### src/rtl/avalon_bus_arbiter.sv
// Two-client arbiter for a single Avalon-MM master port (client 0 = ifetch, client 1 = load/store).
// Commands are registered onto the bus; read data is captured and returned with a one-cycle ack.
//
// state | meaning
// IDLE  | no transaction; sample requests and pick a winner
// BUS   | registered command on the bus, waiting for waitrequest=0
// RESP  | pulse the owner's ack, requests ignored
module avalon_bus_arbiter #(
    parameter int FIXED_PRIORITY = 0,
    parameter int ADDR_W         = 32,
    parameter int DATA_W         = 32
) (
    input  logic                clk,
    input  logic                reset,
    input  logic                c0_req,
    input  logic                c0_we,
    input  logic [ADDR_W-1:0]   c0_addr,
    input  logic [DATA_W-1:0]   c0_wdata,
    input  logic [DATA_W/8-1:0] c0_be,
    output logic                c0_ack,
    output logic [DATA_W-1:0]   c0_rdata,
    input  logic                c1_req,
    input  logic                c1_we,
    input  logic [ADDR_W-1:0]   c1_addr,
    input  logic [DATA_W-1:0]   c1_wdata,
    input  logic [DATA_W/8-1:0] c1_be,
    output logic                c1_ack,
    output logic [DATA_W-1:0]   c1_rdata,
    output logic [ADDR_W-1:0]   address,
    output logic                read,
    output logic                write,
    output logic [DATA_W-1:0]   writedata,
    output logic [DATA_W/8-1:0] byteenable,
    input  logic                waitrequest,
    input  logic [DATA_W-1:0]   readdata,
    output logic                busy
);

    localparam logic [1:0] IDLE = 2'd0;
    localparam logic [1:0] BUS  = 2'd1;
    localparam logic [1:0] RESP = 2'd2;

    logic [1:0]          state;
    logic                owner;
    logic                last_grant;
    logic                we_q;
    logic [ADDR_W-1:0]   addr_q;
    logic [DATA_W-1:0]   wdata_q;
    logic [DATA_W/8-1:0] be_q;
    logic                grant_c1;

    // Round-robin hands contention to the client that did not win last time.
    always_comb begin
        grant_c1 = 1'b0;
        if (FIXED_PRIORITY != 0)
            grant_c1 = ~c0_req;
        else if (c0_req && c1_req)
            grant_c1 = ~last_grant;
        else
            grant_c1 = c1_req;
    end

    always_ff @(posedge clk) begin
        if (reset) begin
            state      <= IDLE;
            owner      <= 1'b0;
            last_grant <= 1'b1;
            we_q       <= 1'b0;
            addr_q     <= '0;
            wdata_q    <= '0;
            be_q       <= '0;
            c0_rdata   <= '0;
            c1_rdata   <= '0;
        end else begin
            case (state)
                IDLE: begin
                    if (c0_req || c1_req) begin
                        owner      <= grant_c1;
                        last_grant <= grant_c1;
                        we_q       <= grant_c1 ? c1_we    : c0_we;
                        addr_q     <= grant_c1 ? c1_addr  : c0_addr;
                        wdata_q    <= grant_c1 ? c1_wdata : c0_wdata;
                        be_q       <= grant_c1 ? c1_be    : c0_be;
                        state      <= BUS;
                    end
                end
                BUS: begin
                    if (!waitrequest) begin
                        if (!we_q) begin
                            if (owner)
                                c1_rdata <= readdata;
                            else
                                c0_rdata <= readdata;
                        end
                        state <= RESP;
                    end
                end
                RESP:    state <= IDLE;
                default: state <= IDLE;
            endcase
        end
    end

    assign address    = addr_q;
    assign writedata  = wdata_q;
    assign byteenable = be_q;
    assign read       = (state == BUS) && !we_q;
    assign write      = (state == BUS) && we_q;
    assign c0_ack     = (state == RESP) && !owner;
    assign c1_ack     = (state == RESP) && owner;
    assign busy       = (state != IDLE);

endmodule

### config.mk
export PLATFORM = asap7
export DESIGN_NAME = avalon_bus_arbiter
export DESIGN_NICKNAME = d
export VERILOG_FILES = /design/src/rtl/avalon_bus_arbiter.sv
export SDC_FILE = /design/constraint.sdc
export NUM_CORES = 1
export LEC_CHECK = 0
export ABC_CLOCK_PERIOD_IN_PS = 160
export BUFFER_PORTS_ARGS = -buffer_cell BUFx2_ASAP7_75t_R
export CELL_PAD_IN_SITES_DETAIL_PLACEMENT = 0
export CELL_PAD_IN_SITES_GLOBAL_PLACEMENT = 1
export CORE_MARGIN = 1
export CORE_UTILIZATION = 33
export CORNER = BC
export DETAILED_ROUTE_END_ITERATION = 6
export HOLD_SLACK_MARGIN = 12.0
export PLACE_DENSITY_LB_ADDON = 0.1
export SLEW_MARGIN = 25
export SYNTH_ARGS = -nofsm -noshare
export SYNTH_HDL_FRONTEND = slang
export SYNTH_SLANG_ARGS = --single-unit
### constraint.sdc
# times in ps, capacitances in fF
create_clock -name clk -period 160 [get_ports clk]
set_input_delay 8 -clock clk [delete_from_list [all_inputs] [get_ports clk]]
set_output_delay 8 -clock clk [all_outputs]
set_load 0.5 [all_outputs]
==> results.txt, run 1 <==
* Result of the run: finished, violations left
- The checks that failed: setup timing.
* Hold path start: c0_be[3]
- Global routing finished with a remaining overflow of 0.
- Area growth from synthesis to layout: 84.7%
- Setup repair after global routing missed its margin: yes
- The worst hold path was traced through 5 stages.
- Fraction of the mapped netlist area in simple logic gates: between 20% and 30%
* Compound-Gate Fraction of Synth Area: 24.2%
- Total of flip-flops plus latches after synthesis: 137
- The first global-routing pass estimated roughly 4.2 mm of wire.
* Number of distinct library cells after synthesis: 21
- After clock tree synthesis, the clock-pin slew on the worst setup and hold paths is approximately 13 ps.
- Worst skew pair latency: 61 ps
* Post-synthesis async set-or-reset flop share: 0%
* XOR/XNOR share of the synthesized area: 0%
- The number of hold violations in the final report was 0.
- Counting every net in the synthesized netlist gives 935.
* Final critical-path required period: 177 ps
* Final number of max-transition violations: 0
- Clock sink total: about 140
- In this run the number of H-tree levels came out at 4.
* FF-to-FF Start: state[0]$_SDFFE_PP0P_
- Most area-consuming cells after synthesis: DFFHQNx1_ASAP7_75t_R, OA211x2_ASAP7_75t_R, NAND2x1_ASAP7_75t_R
* Min-Delay Path Class: input pin to flip-flop
- Minimum setup slack after placement: -18.7 ps
- Max-cap violations: 0
* Clock Root Buffer: BUFx4_ASAP7_75t_R
- Reg2reg path depth: 5
* Max-slew headroom at the worst pin: 81.1%
* Required arrival time at the worst endpoint: about 210 ps
- The repair_antennas step left the layout with diodes totalling 0.
- Vias/cell: between 5 and 6
- Cell leakage power: about 110 nW
* Netlist area before placement: 92.1 um^2
- Detailed placement finished with a half-perimeter wire length of between 1.5 and 2 mm.
- In the layout the commonest cells are BUFx2_ASAP7_75t_R, INVx1_ASAP7_75t_R, DFFHQNx1_ASAP7_75t_R.
- After detailed routing, the average wire length per cell comes to ~1.7 um.
- Fill cells in the final layout number 1470.
- IR analysis of the VDD net gives a maximum drop of about 10 mV.
* Highest cell delay on the worst timing path: roughly 50 ps
* Number of buffers on the longest clock path: 2
- DR vias: between 10000 and 15000
* Kind of cell adding the most delay to the critical path: simple AND/OR/NAND/NOR gates
- Hold Crit Endpoint: byteenable[3]$_SDFFE_PP0P_
- The critical path runs through a total of 5 cells.
* Area occupied by registers: roughly 40 um^2
* Slowest stage cell on the critical path: DFFHQNx2_ASAP7_75t_R
- Die Height: about 19 um
- Largest net degree at the start of global routing: 40
* Post-synthesis cell count: 760
- TritonCTS built the clock tree.
- STA puts the critical path data arrival time at around 230 ps.
- In this run the remaining antenna-violating nets after routing total 0.
- The first detailed-routing pass ran for 4 iterations.
* Drt initial violations: between 200 and 250
- Buffers placed on the I/O ports in this run total a little over 300.
- Commonest non-fill, non-tap cell in the layout: BUFx2_ASAP7_75t_R
- A synthesized cell averages about 0.12 um^2.
- For the pin with the worst max-slew slack, the measured transition is 60.5 ps.
* DRC violations left: 0
* Fraction of post-synthesis cell area in the top cell type by area: a little over two fifths
* Top cell type by total area after synthesis: DFFHQNx1_ASAP7_75t_R
- By area, the combinational part of the netlist is dominated by compound AO/OA/AOI/OAI gates.
- The floorplan step defined a core boundary enclosing 274 um^2.
- The via count of the first global-routing pass came to slightly below 9000.
* Critical path startpoint category: flip-flop
* Routability congestion estimate from global placement: around 0.54
- Starting density of the core: between 30% and 40%
* Total routing resource utilization after global routing: under 10%
* Die outline width: 18.7 um
* Buf/Inv on CP: 2
- Maximum net fanout on the critical path: 7
- For this block, the routed nets add up to approximately 3.0 mm of wire.
* Post-Route Skew: around 3.2 ps
* Finish-stage setup viols: 139
- Cell breakdown of the critical path: OR5x2 > BUFx6f > BUFx12f > NAND2x2 > OA211x2
- Of the total synthesized cell area, the portion taken by full adders, half adders and majority gates is 0%.
* Number of nets at the end of the flow: ~1800
- Die ar.: between 300 and 400 um^2
- In this run the core area contains a little over 60 standard-cell rows.
- Reg-to-reg setup timing slack: -17 ps
* Power per Cell Area: approximately 25000 nW/um^2
- Once layout is complete, the utilization of the core stands at about 62%.
- For this run, the register share of the synthesized area comes to 43.4%.
- CTS Buf Count: 17
- For this run, the number of Yosys warnings is 1.
- In the post-route analysis, the smallest setup slack over all paths is -16.6 ps.
- Pin placement for this block handled between 300 and 400 I/O pins.
- Fmax achieved: between 5 and 6 GHz
- Crit Path Class: flip-flop to flip-flop
- In the final layout, the multi-input gates occupy approximately 43 um^2.
- CP endpoint kind: flip-flop
* Share of layout cells above drive strength 1: 72.4%
* Final Cycle Share: 110%
* Top_reg_cell synth: DFFHQNx1_ASAP7_75t_R
- Reg-to-reg critical path endpoint: c0_rdata[1]$_SDFFE_PP0P_
[power breakdown]
part	switching, mW	internal, mW	total (mW)
combinational	0.444	0.777	1.22
sequential	0.0903	1.45	1.55
clock	0.599	0.942	1.54
total	1.13	3.17	4.31
[layout make-up]
cell class / instances / area share [%]
clock buffer: 24 / 3.02
clock inverter: 8 / 0.720
inverter: 143 / 3.70
multi-input combinational: 421 / 25.3
sequential: 137 / 23.5
tap: 122 / 2.09
timing repair buffer: 913 / 41.7
[routing by layer]
metal | track usage, % | routed length, um | up-vias
M1 | - | - | 4192
M2 | 18.6 | 1060 | 5022
M3 | 17.7 | 1390 | 617
M4 | 5.27 | 331 | 192
M5 | 4.67 | 186 | 0
M6 | 0 | 0 | 0
M7 | 0 | 0 | -
[registers in the layout (all words and copies together) (netlist names)]
| name | flops |
|---|---|
| address | 32 |
| c0_rdata | 32 |
| state | 2 |
| owner | 1 |
| writedata | 32 |
| byteenable | 4 |
| we_q | 1 |
| last_grant | 1 |
| c1_rdata | 32 |
[tightest hold or removal path, stage by stage]
cell	delay (ps)
BUFx2_ASAP7_75t_R	10
BUFx2_ASAP7_75t_R	12
BUFx2_ASAP7_75t_R	12
AND2x2_ASAP7_75t_R	13
OA211x2_ASAP7_75t_R	21
[repair_timing]
item / 4_1_cts / 5_1_grt
resized for setup: 56 / 19
hold buffers: 247 / 295
endpoints found under the hold margin: 136 / 80
setup endpoints to repair: 139 / 140
setup buffers: 7 / 3
pin swaps: 21 / 10
gates cloned: 11 / 0
[cells in the mapped netlist, types with 2 or more instances]
| master | instances |
|---|---|
| AND2x2_ASAP7_75t_R | 71 |
| AND3x1_ASAP7_75t_R | 4 |
| OR5x1_ASAP7_75t_R | 2 |
| BUFx2_ASAP7_75t_R | 40 |
| OA211x2_ASAP7_75t_R | 132 |
| BUFx3_ASAP7_75t_R | 12 |
| NAND2x1_ASAP7_75t_R | 132 |
| OA21x2_ASAP7_75t_R | 2 |
| OAI21x1_ASAP7_75t_R | 2 |
| BUFx6f_ASAP7_75t_R | 4 |
| BUFx4f_ASAP7_75t_R | 3 |
| AO21x1_ASAP7_75t_R | 69 |
| DFFHQNx1_ASAP7_75t_R | 137 |
| INVx1_ASAP7_75t_R | 143 |
[cell families after synthesis]
group	count (synthesis)
buffers and inverters	202
AND/OR/NAND/NOR	213
flip-flops	137
AO/OA/AOI/OAI	208
[worst max path at each step]
stage                          start                    endpoint  slack [ps]
2_1_floorplan  state[1]$_SDFFE_PP0P_   c0_rdata[13]$_SDFFE_PP0P_         -11
6_report       state[0]$_SDFFE_PP0P_    c0_rdata[1]$_SDFFE_PP0P_         -17
3_5_place_dp   state[1]$_SDFFE_PP0P_  writedata[21]$_SDFFE_PP0P_         -19
4_1_cts        state[1]$_SDFFE_PP0P_                        busy         -16
3_3_place_gp   state[1]$_SDFFE_PP0P_  writedata[16]$_SDFFE_PP0P_         -17
5_1_grt        state[1]$_SDFFE_PP0P_    address[31]$_SDFFE_PP0P_         -22
[per-stage QoR]
stage          total power [mW]  instances  hold WS (ps)  TNS, ps  area, um^2
4_1_cts                    4.14       1471         -24.3    -1473         147
2_1_floorplan              2.15        760          2.73    -1110        94.4
6_report                   4.31       1768          3.05    -1519         170
5_1_grt                    4.43       1768        -0.275    -2208         170
3_3_place_gp               2.42       1175          20.1    -1728         119
3_5_place_dp               2.42       1175          20.3    -1808         119
Power figures use the tool's default switching activity.
==> inputs of run 2 (changes only) <==
--- a/config.mk
+++ b/config.mk
@@ -9,6 +9,7 @@
 export BUFFER_PORTS_ARGS = -buffer_cell BUFx2_ASAP7_75t_R
 export CELL_PAD_IN_SITES_DETAIL_PLACEMENT = 0
 export CELL_PAD_IN_SITES_GLOBAL_PLACEMENT = 1
+export CORE_ASPECT_RATIO = 2
 export CORE_MARGIN = 1
 export CORE_UTILIZATION = 33
 export CORNER = BC
==> run 2 against run 1 <==
Compared with the run above: largest power group is now the clock network; clock skew grew 0.96 ps; utilization grew 3.1 points; highest routed layer unchanged; die area is 1.1% higher; final cell count is 4.5% higher; the run still ends with setup timing unresolved.
==> results.txt, run 2 (synthesis results as in run 1) <==
* Violated checks: setup timing
- For this block, the initial DRC count from the detailed router was 148.
- CTS Buf Count: 17
- Pwr Total: ~4.9 mW
- Reg clk slew, reported paths: 9 ps
* M4 WL: 344 um
- Min-Delay Path Class: input pin to flip-flop
- Area growth from synthesis to layout: 95.9%
* Power per Cell Area: around 27000 nW/um^2
- The congestion estimate from routability-driven global placement came to between 0.5 and 0.6.
* Finish-stage setup viols: around 130
- TritonCTS built the clock tree.
* Vias/cell: 5.58
* DR vias: about 10000
* Peak supply drop: around 10 mV
- After detailed placement, the design holds a cell count of between 1000 and 1500.
* Post-Route Skew: 4.17 ps
- The tool flagged a number of max-cap violations equal to 0.
* Result of the run: finished, violations left
* Cell leakage power: approximately 120 nW
* Max-slew headroom at the worst pin: 63.6%
- GR Overflow Total: 0
- Sum of negative setup slack: -1606 ps
- The setup path with the least slack is of type flip-flop to flip-flop.
* DP HPWL: just under 2 mm
- For the worst setup path, the data arrival time is ~230 ps.
- Pin placement for this block handled 312 I/O pins.
- Die Height: around 26 um
* Average routed wire per standard cell: about 1.8 um
* DRC violations left: 0
- In this run the remaining antenna-violating nets after routing total 0.
* Post-Layout Inst Area: roughly 180 um^2
* Core Region: approximately 280 um^2
- CP endpoint kind: flip-flop
- OpenSTA, run right after detailed placement, puts the worst setup slack at -16.1 ps.
* H-Tree Level Count: 4
- Excluding fillers, the count of instances in the completed layout stands at 1847.
* Detailed Route WL: around 3.2 mm
- Largest net degree at the start of global routing: just over 80
* Count of inserted antenna diode cells: 0
- In this run the horizontal extent of the chip is around 14 um.
- The initial utilization of the core area, before any placement, comes to between 30% and 40%.
* First-pass detailed-route iteration total: 4
- Total routing resource utilization after global routing: about 10%
- The die covers 354 um^2.
- The clock reaches the later pin of the worst-skew pair after 59 ps.
- Setup slack on the critical path of the routed design comes to -17.4 ps.
- Counting every sink on the clock net gives around 140.
* Final number of max-transition violations: 0
- Maximum net fanout on the critical path: 7
- Wire length on M2: around 1.1 mm
- Required arrival time at the worst endpoint: ~210 ps
- Placed inst area: around 120 um^2
- For this run, the post-layout net count is 1836.
- The first global-routing pass estimated roughly 4.5 mm of wire.
* Final Cycle Share: 111%
- Number of buffers on the longest clock path: 2
- Share of layout cells above drive strength 1: 74.2%
- Top library cells by usage in the layout, fill and taps aside: BUFx2_ASAP7_75t_R, INVx1_ASAP7_75t_R, DFFHQNx1_ASAP7_75t_R
* Count of buffers from port buffering: slightly above 300
- The library cell used most frequently in the layout, excluding fill and tap cells, is BUFx2_ASAP7_75t_R.
* Critical path startpoint category: flip-flop
- Setup repair after global routing could not meet its margin everywhere.
- Hold Fails Final Rpt: 0
* Clock Root Buffer: BUFx8_ASAP7_75t_R
- For this run, the top clock speed supported by timing is 5.64 GHz.
* Actual transition at the worst max-transition pin: 117 ps
- M3 Routed Length: about 1.6 mm
- Row Count: just under 90
* Via count of the first global-routing pass: approximately 8600
* Final critical-path required period: around 180 ps
run 2: layout make-up:
type / count / area (um^2)
Clock buffer: 25 / 7.39
Clock inverter: 6 / 0.510
Fill cell: 1404 / 96.0
Inverter: 143 / 6.34
Multi-Input combinational cell: 421 / 44.4
Sequential cell: 137 / 39.9
Tap cell: 174 / 5.07
Timing Repair Buffer: 941 / 76.9
run 2: routing by layer:
layer / part of all wire [%] / up-vias / global-route usage [%]
M1: - / 4247 / -
M2: 35 / 5286 / 19.6
M3: 50 / 637 / 19.4
M4: 11 / 131 / 5.79
M5: 4.3 / 0 / 4.14
M6: 0 / 0 / 0
M7: 0 / - / 0
run 2: worst paths after layout:
check | start | to | slack (ps) | cells past startpoint
worst max-delay path | state[0]$_SDFFE_PP0P_ | address[24]$_SDFFE_PP0P_ | -17 | 7
worst min-delay path | waitrequest | state[0]$_SDFFE_PP0P_ | 14 | 7
worst max register to register | state[0]$_SDFFE_PP0P_ | address[24]$_SDFFE_PP0P_ | -17 | 7
worst min register to register | last_grant$_SDFFE_PP1P_ | last_grant$_SDFFE_PP1P_ | 56 | 2
run 2: timing repair:
action	in CTS	in global routing
setup buffers	9	12
gates resized for setup	93	66
pin swaps	37	33
endpoints found under the hold margin	136	71
endpoints found under the setup margin	133	137
hold buffers	256	297
gates cloned	13	9
run 2: critical path, cell delays in order (launching register included):
cell and delay, ps:
DFFHQNx1_ASAP7_75t_R 47, AND2x4_ASAP7_75t_R 18, OAI21x1_ASAP7_75t_R 11, BUFx10_ASAP7_75t_R 20, BUFx12f_ASAP7_75t_R 15, BUFx12f_ASAP7_75t_R 16
AO21x1_ASAP7_75t_R 16, OA211x2_ASAP7_75t_R 22
run 2: power by group:
| part | internal [mW] | switching (mW) | total [mW] |
|---|---|---|---|
| Clock | 1.35 | 0.640 | 1.99 |
| Sequential | 1.46 | 0.0953 | 1.55 |
| Combinational | 0.876 | 0.481 | 1.36 |
run 2: per-stage QoR:
step / hold slack [ps] / util (%)
finish: 14.4 / 65.3
global route: 13.0 / 65.3
CTS: -21.8 / 55.6
detailed placement: 21.4 / 43.5
global placement: 21.0 / 43.5
floorplan: 2.73 / -
==> inputs of run 3 (changes only) <==
--- a/config.mk
+++ b/config.mk
@@ -5,13 +5,13 @@
 export SDC_FILE = /design/constraint.sdc
 export NUM_CORES = 1
 export LEC_CHECK = 0
-export ABC_CLOCK_PERIOD_IN_PS = 160
+export ABC_CLOCK_PERIOD_IN_PS = 220
 export BUFFER_PORTS_ARGS = -buffer_cell BUFx2_ASAP7_75t_R
 export CELL_PAD_IN_SITES_DETAIL_PLACEMENT = 0
 export CELL_PAD_IN_SITES_GLOBAL_PLACEMENT = 1
 export CORE_ASPECT_RATIO = 2
 export CORE_MARGIN = 1
-export CORE_UTILIZATION = 33
+export CORE_UTILIZATION = 39
 export CORNER = BC
 export DETAILED_ROUTE_END_ITERATION = 6
 export HOLD_SLACK_MARGIN = 12.0
==> constraint.sdc (replaced) <==
# times in ps, capacitances in fF
create_clock -name clk -period 220 [get_ports clk]
set_input_delay 11 -clock clk [delete_from_list [all_inputs] [get_ports clk]]
set_output_delay 11 -clock clk [all_outputs]
set_load 0.5 [all_outputs]
==> run 3 against run 2 <==
Compared with the run above: the run ends with hold timing, setup timing unresolved; first-iteration DRC count decreased by 34%; non-clock buffer count decreased by 70; global-route usage increased by 0.43 points; maximum frequency decreased by 25%; final cell count decreased by 4.5%; via count decreased by 1.9%; critical path depth unchanged; die area decreased by 14%; clock power decreased by 25%; worst hold slack got worse by 15 ps; sequential share of layout area increased by 2.1 points; combinational power decreased by 37%; critical endpoint is now writedata[29]$_SDFFE_PP0P_; largest power group unchanged.
==> results.txt, run 3 (synthesis results as in run 1) <==
* Result of the run: finished, violations left
- The checks that failed: hold timing, setup timing.
- Leaving out fill and tap cells, the most frequent cell in the layout is BUFx2_ASAP7_75t_R.
- Count of placed standard cells in the final layout, fillers left out: ~1800
- Die outline width: between 10 and 15 um
* Sum of negative setup slack: -183 ps
- Entering global routing, the biggest net connects 72 pins.
* Power per Cell Area: about 21000 nW/um^2
* Required arrival time at the worst endpoint: between 200 and 300 ps
* Area occupied by registers: approximately 40 um^2
- Detail Route Antenna Nets: 0
* Count of inserted antenna diode cells: 0
- First-pass detailed-route iteration total: 4
- For this run, the post-layout net count is between 1500 and 2000.
- Combinational logic burns 24.6% of the power.
- Max-cap violations in this run came to 0.
- Worst skew pair latency: between 50 and 60 ps
* CP endpoint kind: flip-flop
* Crit Path Class: flip-flop to flip-flop
* Worst path most repeated cell: BUFx2_ASAP7_75t_R
- Worst endpoint data arrival time: roughly 290 ps
- Hold slack final: -0.542 ps
* Total of fill cells in the finished design: 1137
- First-pass GRT wire length: ~4.1 mm
- Cell internal power was estimated by the tool at between 2 and 3 mW.
* Max-slew headroom at the worst pin: between 30% and 40%
* Cell breakdown of the critical path: AND2x4 > OAI21x1 > BUFx24 > AO21x1 > BUFx2 > OA211x2 > BUFx2
* Share of power burned in the clock network: a little over two fifths
* Fmax achieved: approximately 4.2 GHz
- DR vias: around 10000
- Net load switching power: approximately 0.83 mW
- Multi-input logic area: between 40 and 50 um^2
- Final critical-path required period: about 240 ps
* Cell Count Post-Placement: about 1200
* Area growth from synthesis to layout: 78.8%
- Global routing used between 10% and 20% of the available tracks across all layers.
* Average routed wire per standard cell: between 1.5 and 2 um
- For this design the top-level I/O count stands at roughly 310.
* Via count of the first global-routing pass: roughly 8500
- Drt initial violations: 97
- Actual transition at the worst max-transition pin: 193 ps
* Die ar.: 305 um^2
* Finish-stage setup viols: 27
* Post-Route Skew: between 2 and 3 ps
* CTS Buf Count: 17
- In this run switching power makes up between 20% and 30% of total power.
- Starting density of the core: between 30% and 40%
- Share of layout cells above drive strength 1: between 60% and 70%
- Clock Root Buffer: BUFx8_ASAP7_75t_R
* GR Overflow Total: 0
- The floorplan has 80 rows.
- Measured along the y axis, the die boundary spans ~24 um.
* Fraction of power consumed by sequential logic: 32.3%
* Routability congestion estimate from global placement: approximately 0.54
- Detailed placement finished with a half-perimeter wire length of about 1.7 mm.
- Peak supply drop: roughly 19 mV
- Final critical-path setup slack: -17.0 ps
- Count of buffers from port buffering: 311
- In this run the deepest clock path goes through 2 buffers.
- Using the TritonRoute via totals, the vias-per-cell ratio works out to between 5 and 6.
- STA classifies the critical path startpoint as a flip-flop.
- For this design the static power due to leakage is 105 nW.
- The final number of max-transition violations came to 0.
- Clock sink total: between 100 and 150
* Slowest stage cell on the critical path: DFFHQNx2_ASAP7_75t_R
- The final layout contains routed wiring with a total length of 2.96 mm.
* Clock tree from TritonCTS: done
- Maximum net fanout on the critical path: between 60 and 70
- In this design, the stage delay of the slowest critical-path cell is around 48 ps.
* DRC violations left: 0
* Min-Delay Path Class: input pin to flip-flop
- Core Region: 233 um^2
* H-Tree Level Count: 4
- Hold Fails Final Rpt: 8
- Reg clk slew, reported paths: roughly 9.3 ps
- Final Cycle Share: 108%
- In the layout the commonest cells are BUFx2_ASAP7_75t_R, INVx1_ASAP7_75t_R, DFFHQNx1_ASAP7_75t_R.
-- run 3: cell count changes in the layout (fill, tap and decap cells not counted), moves of 3 or more --
cell / previous run / this run
BUFx6f_ASAP7_75t_R: 28 / 7
INVx1_ASAP7_75t_R: 138 / 142
BUFx3_ASAP7_75t_R: 21 / 11
BUFx12f_ASAP7_75t_R: 30 / 0
NAND2x2_ASAP7_75t_R: 56 / 0
NAND2x1_ASAP7_75t_R: 76 / 132
BUFx2_ASAP7_75t_R: 860 / 853
INVx2_ASAP7_75t_R: 4 / 1
-- run 3: path summary, 6_finish.rpt --
path                      startpoint                         end  slack (ps)  cells past startpoint
min                            c0_we           we_q$_SDFFE_PP0P_        -0.5                      4
min reg2reg  last_grant$_SDFFE_PP1P_     last_grant$_SDFFE_PP1P_          55                      2
max            state[0]$_SDFFE_PP0P_  writedata[29]$_SDFFE_PP0P_         -17                      7
max reg2reg    state[0]$_SDFFE_PP0P_  writedata[29]$_SDFFE_PP0P_         -17                      7
-- run 3: through the flow --
stage               power, mW  cell area [um^2]  setup WS, ps  hold slack, ps  utilization [%]
CTS                      3.32               143          16.5           -17.2             61.3
floorplan                1.53              92.1          38.1            5.73                -
finish                   3.47               165         -17.0          -0.542             70.6
global placement         1.72               117          26.8            23.9             50.1
detailed placement       1.72               117          25.0            24.4             50.1
global route             3.56               165         -2.78           -3.32             70.6
-- run 3: per-layer routing --
metal / wire length (um) / share of wire (%) / global-route usage (%) / up-vias
M6: 0 / 0 / 0 / 0
M7: 0 / 0 / 0 / -
M5: 139 / 4.7 / 4.07 / 4
M3: 1380 / 47 / 19.1 / 729
M4: 432 / 15 / 7.19 / 148
M2: 1010 / 34 / 21.2 / 5114
M1: - / - / - / 4107
-- run 3: worst max-delay path: cells and delay by family (launching register included) --
family	cells	cell delay (ps)
compound gates	3	66
buf+inv	3	51
flops	1	48
simple gates	1	19
-- run 3: layout make-up --
type / instances / share of cell area, %
timing repair buffer: 871 / 39.2
multi-input combinational: 421 / 24.9
sequential: 137 / 24.3
clock buffer: 26 / 4.75
inverter: 143 / 3.81
tap: 160 / 2.83
clock inverter: 5 / 0.257
-- run 3: power by group through the flow --
stage	registers, mW	clock network, mW	logic [mW]
6_report	1.12	1.49	0.852
5_1_grt	1.13	1.54	0.888
4_1_cts	1.12	1.51	0.682
3_5_place_dp	1.14	0	0.573
3_3_place_gp	1.14	0	0.572
2_1_floorplan	1.14	0	0.388
-- run 3: timing repair --
item                       in CTS  in global routing
gates resized for setup         0                  1
hold endpoints to repair      137                 70
setup buffers                   0                  2
hold buffers                  246                295
setup endpoints to repair       0                  4
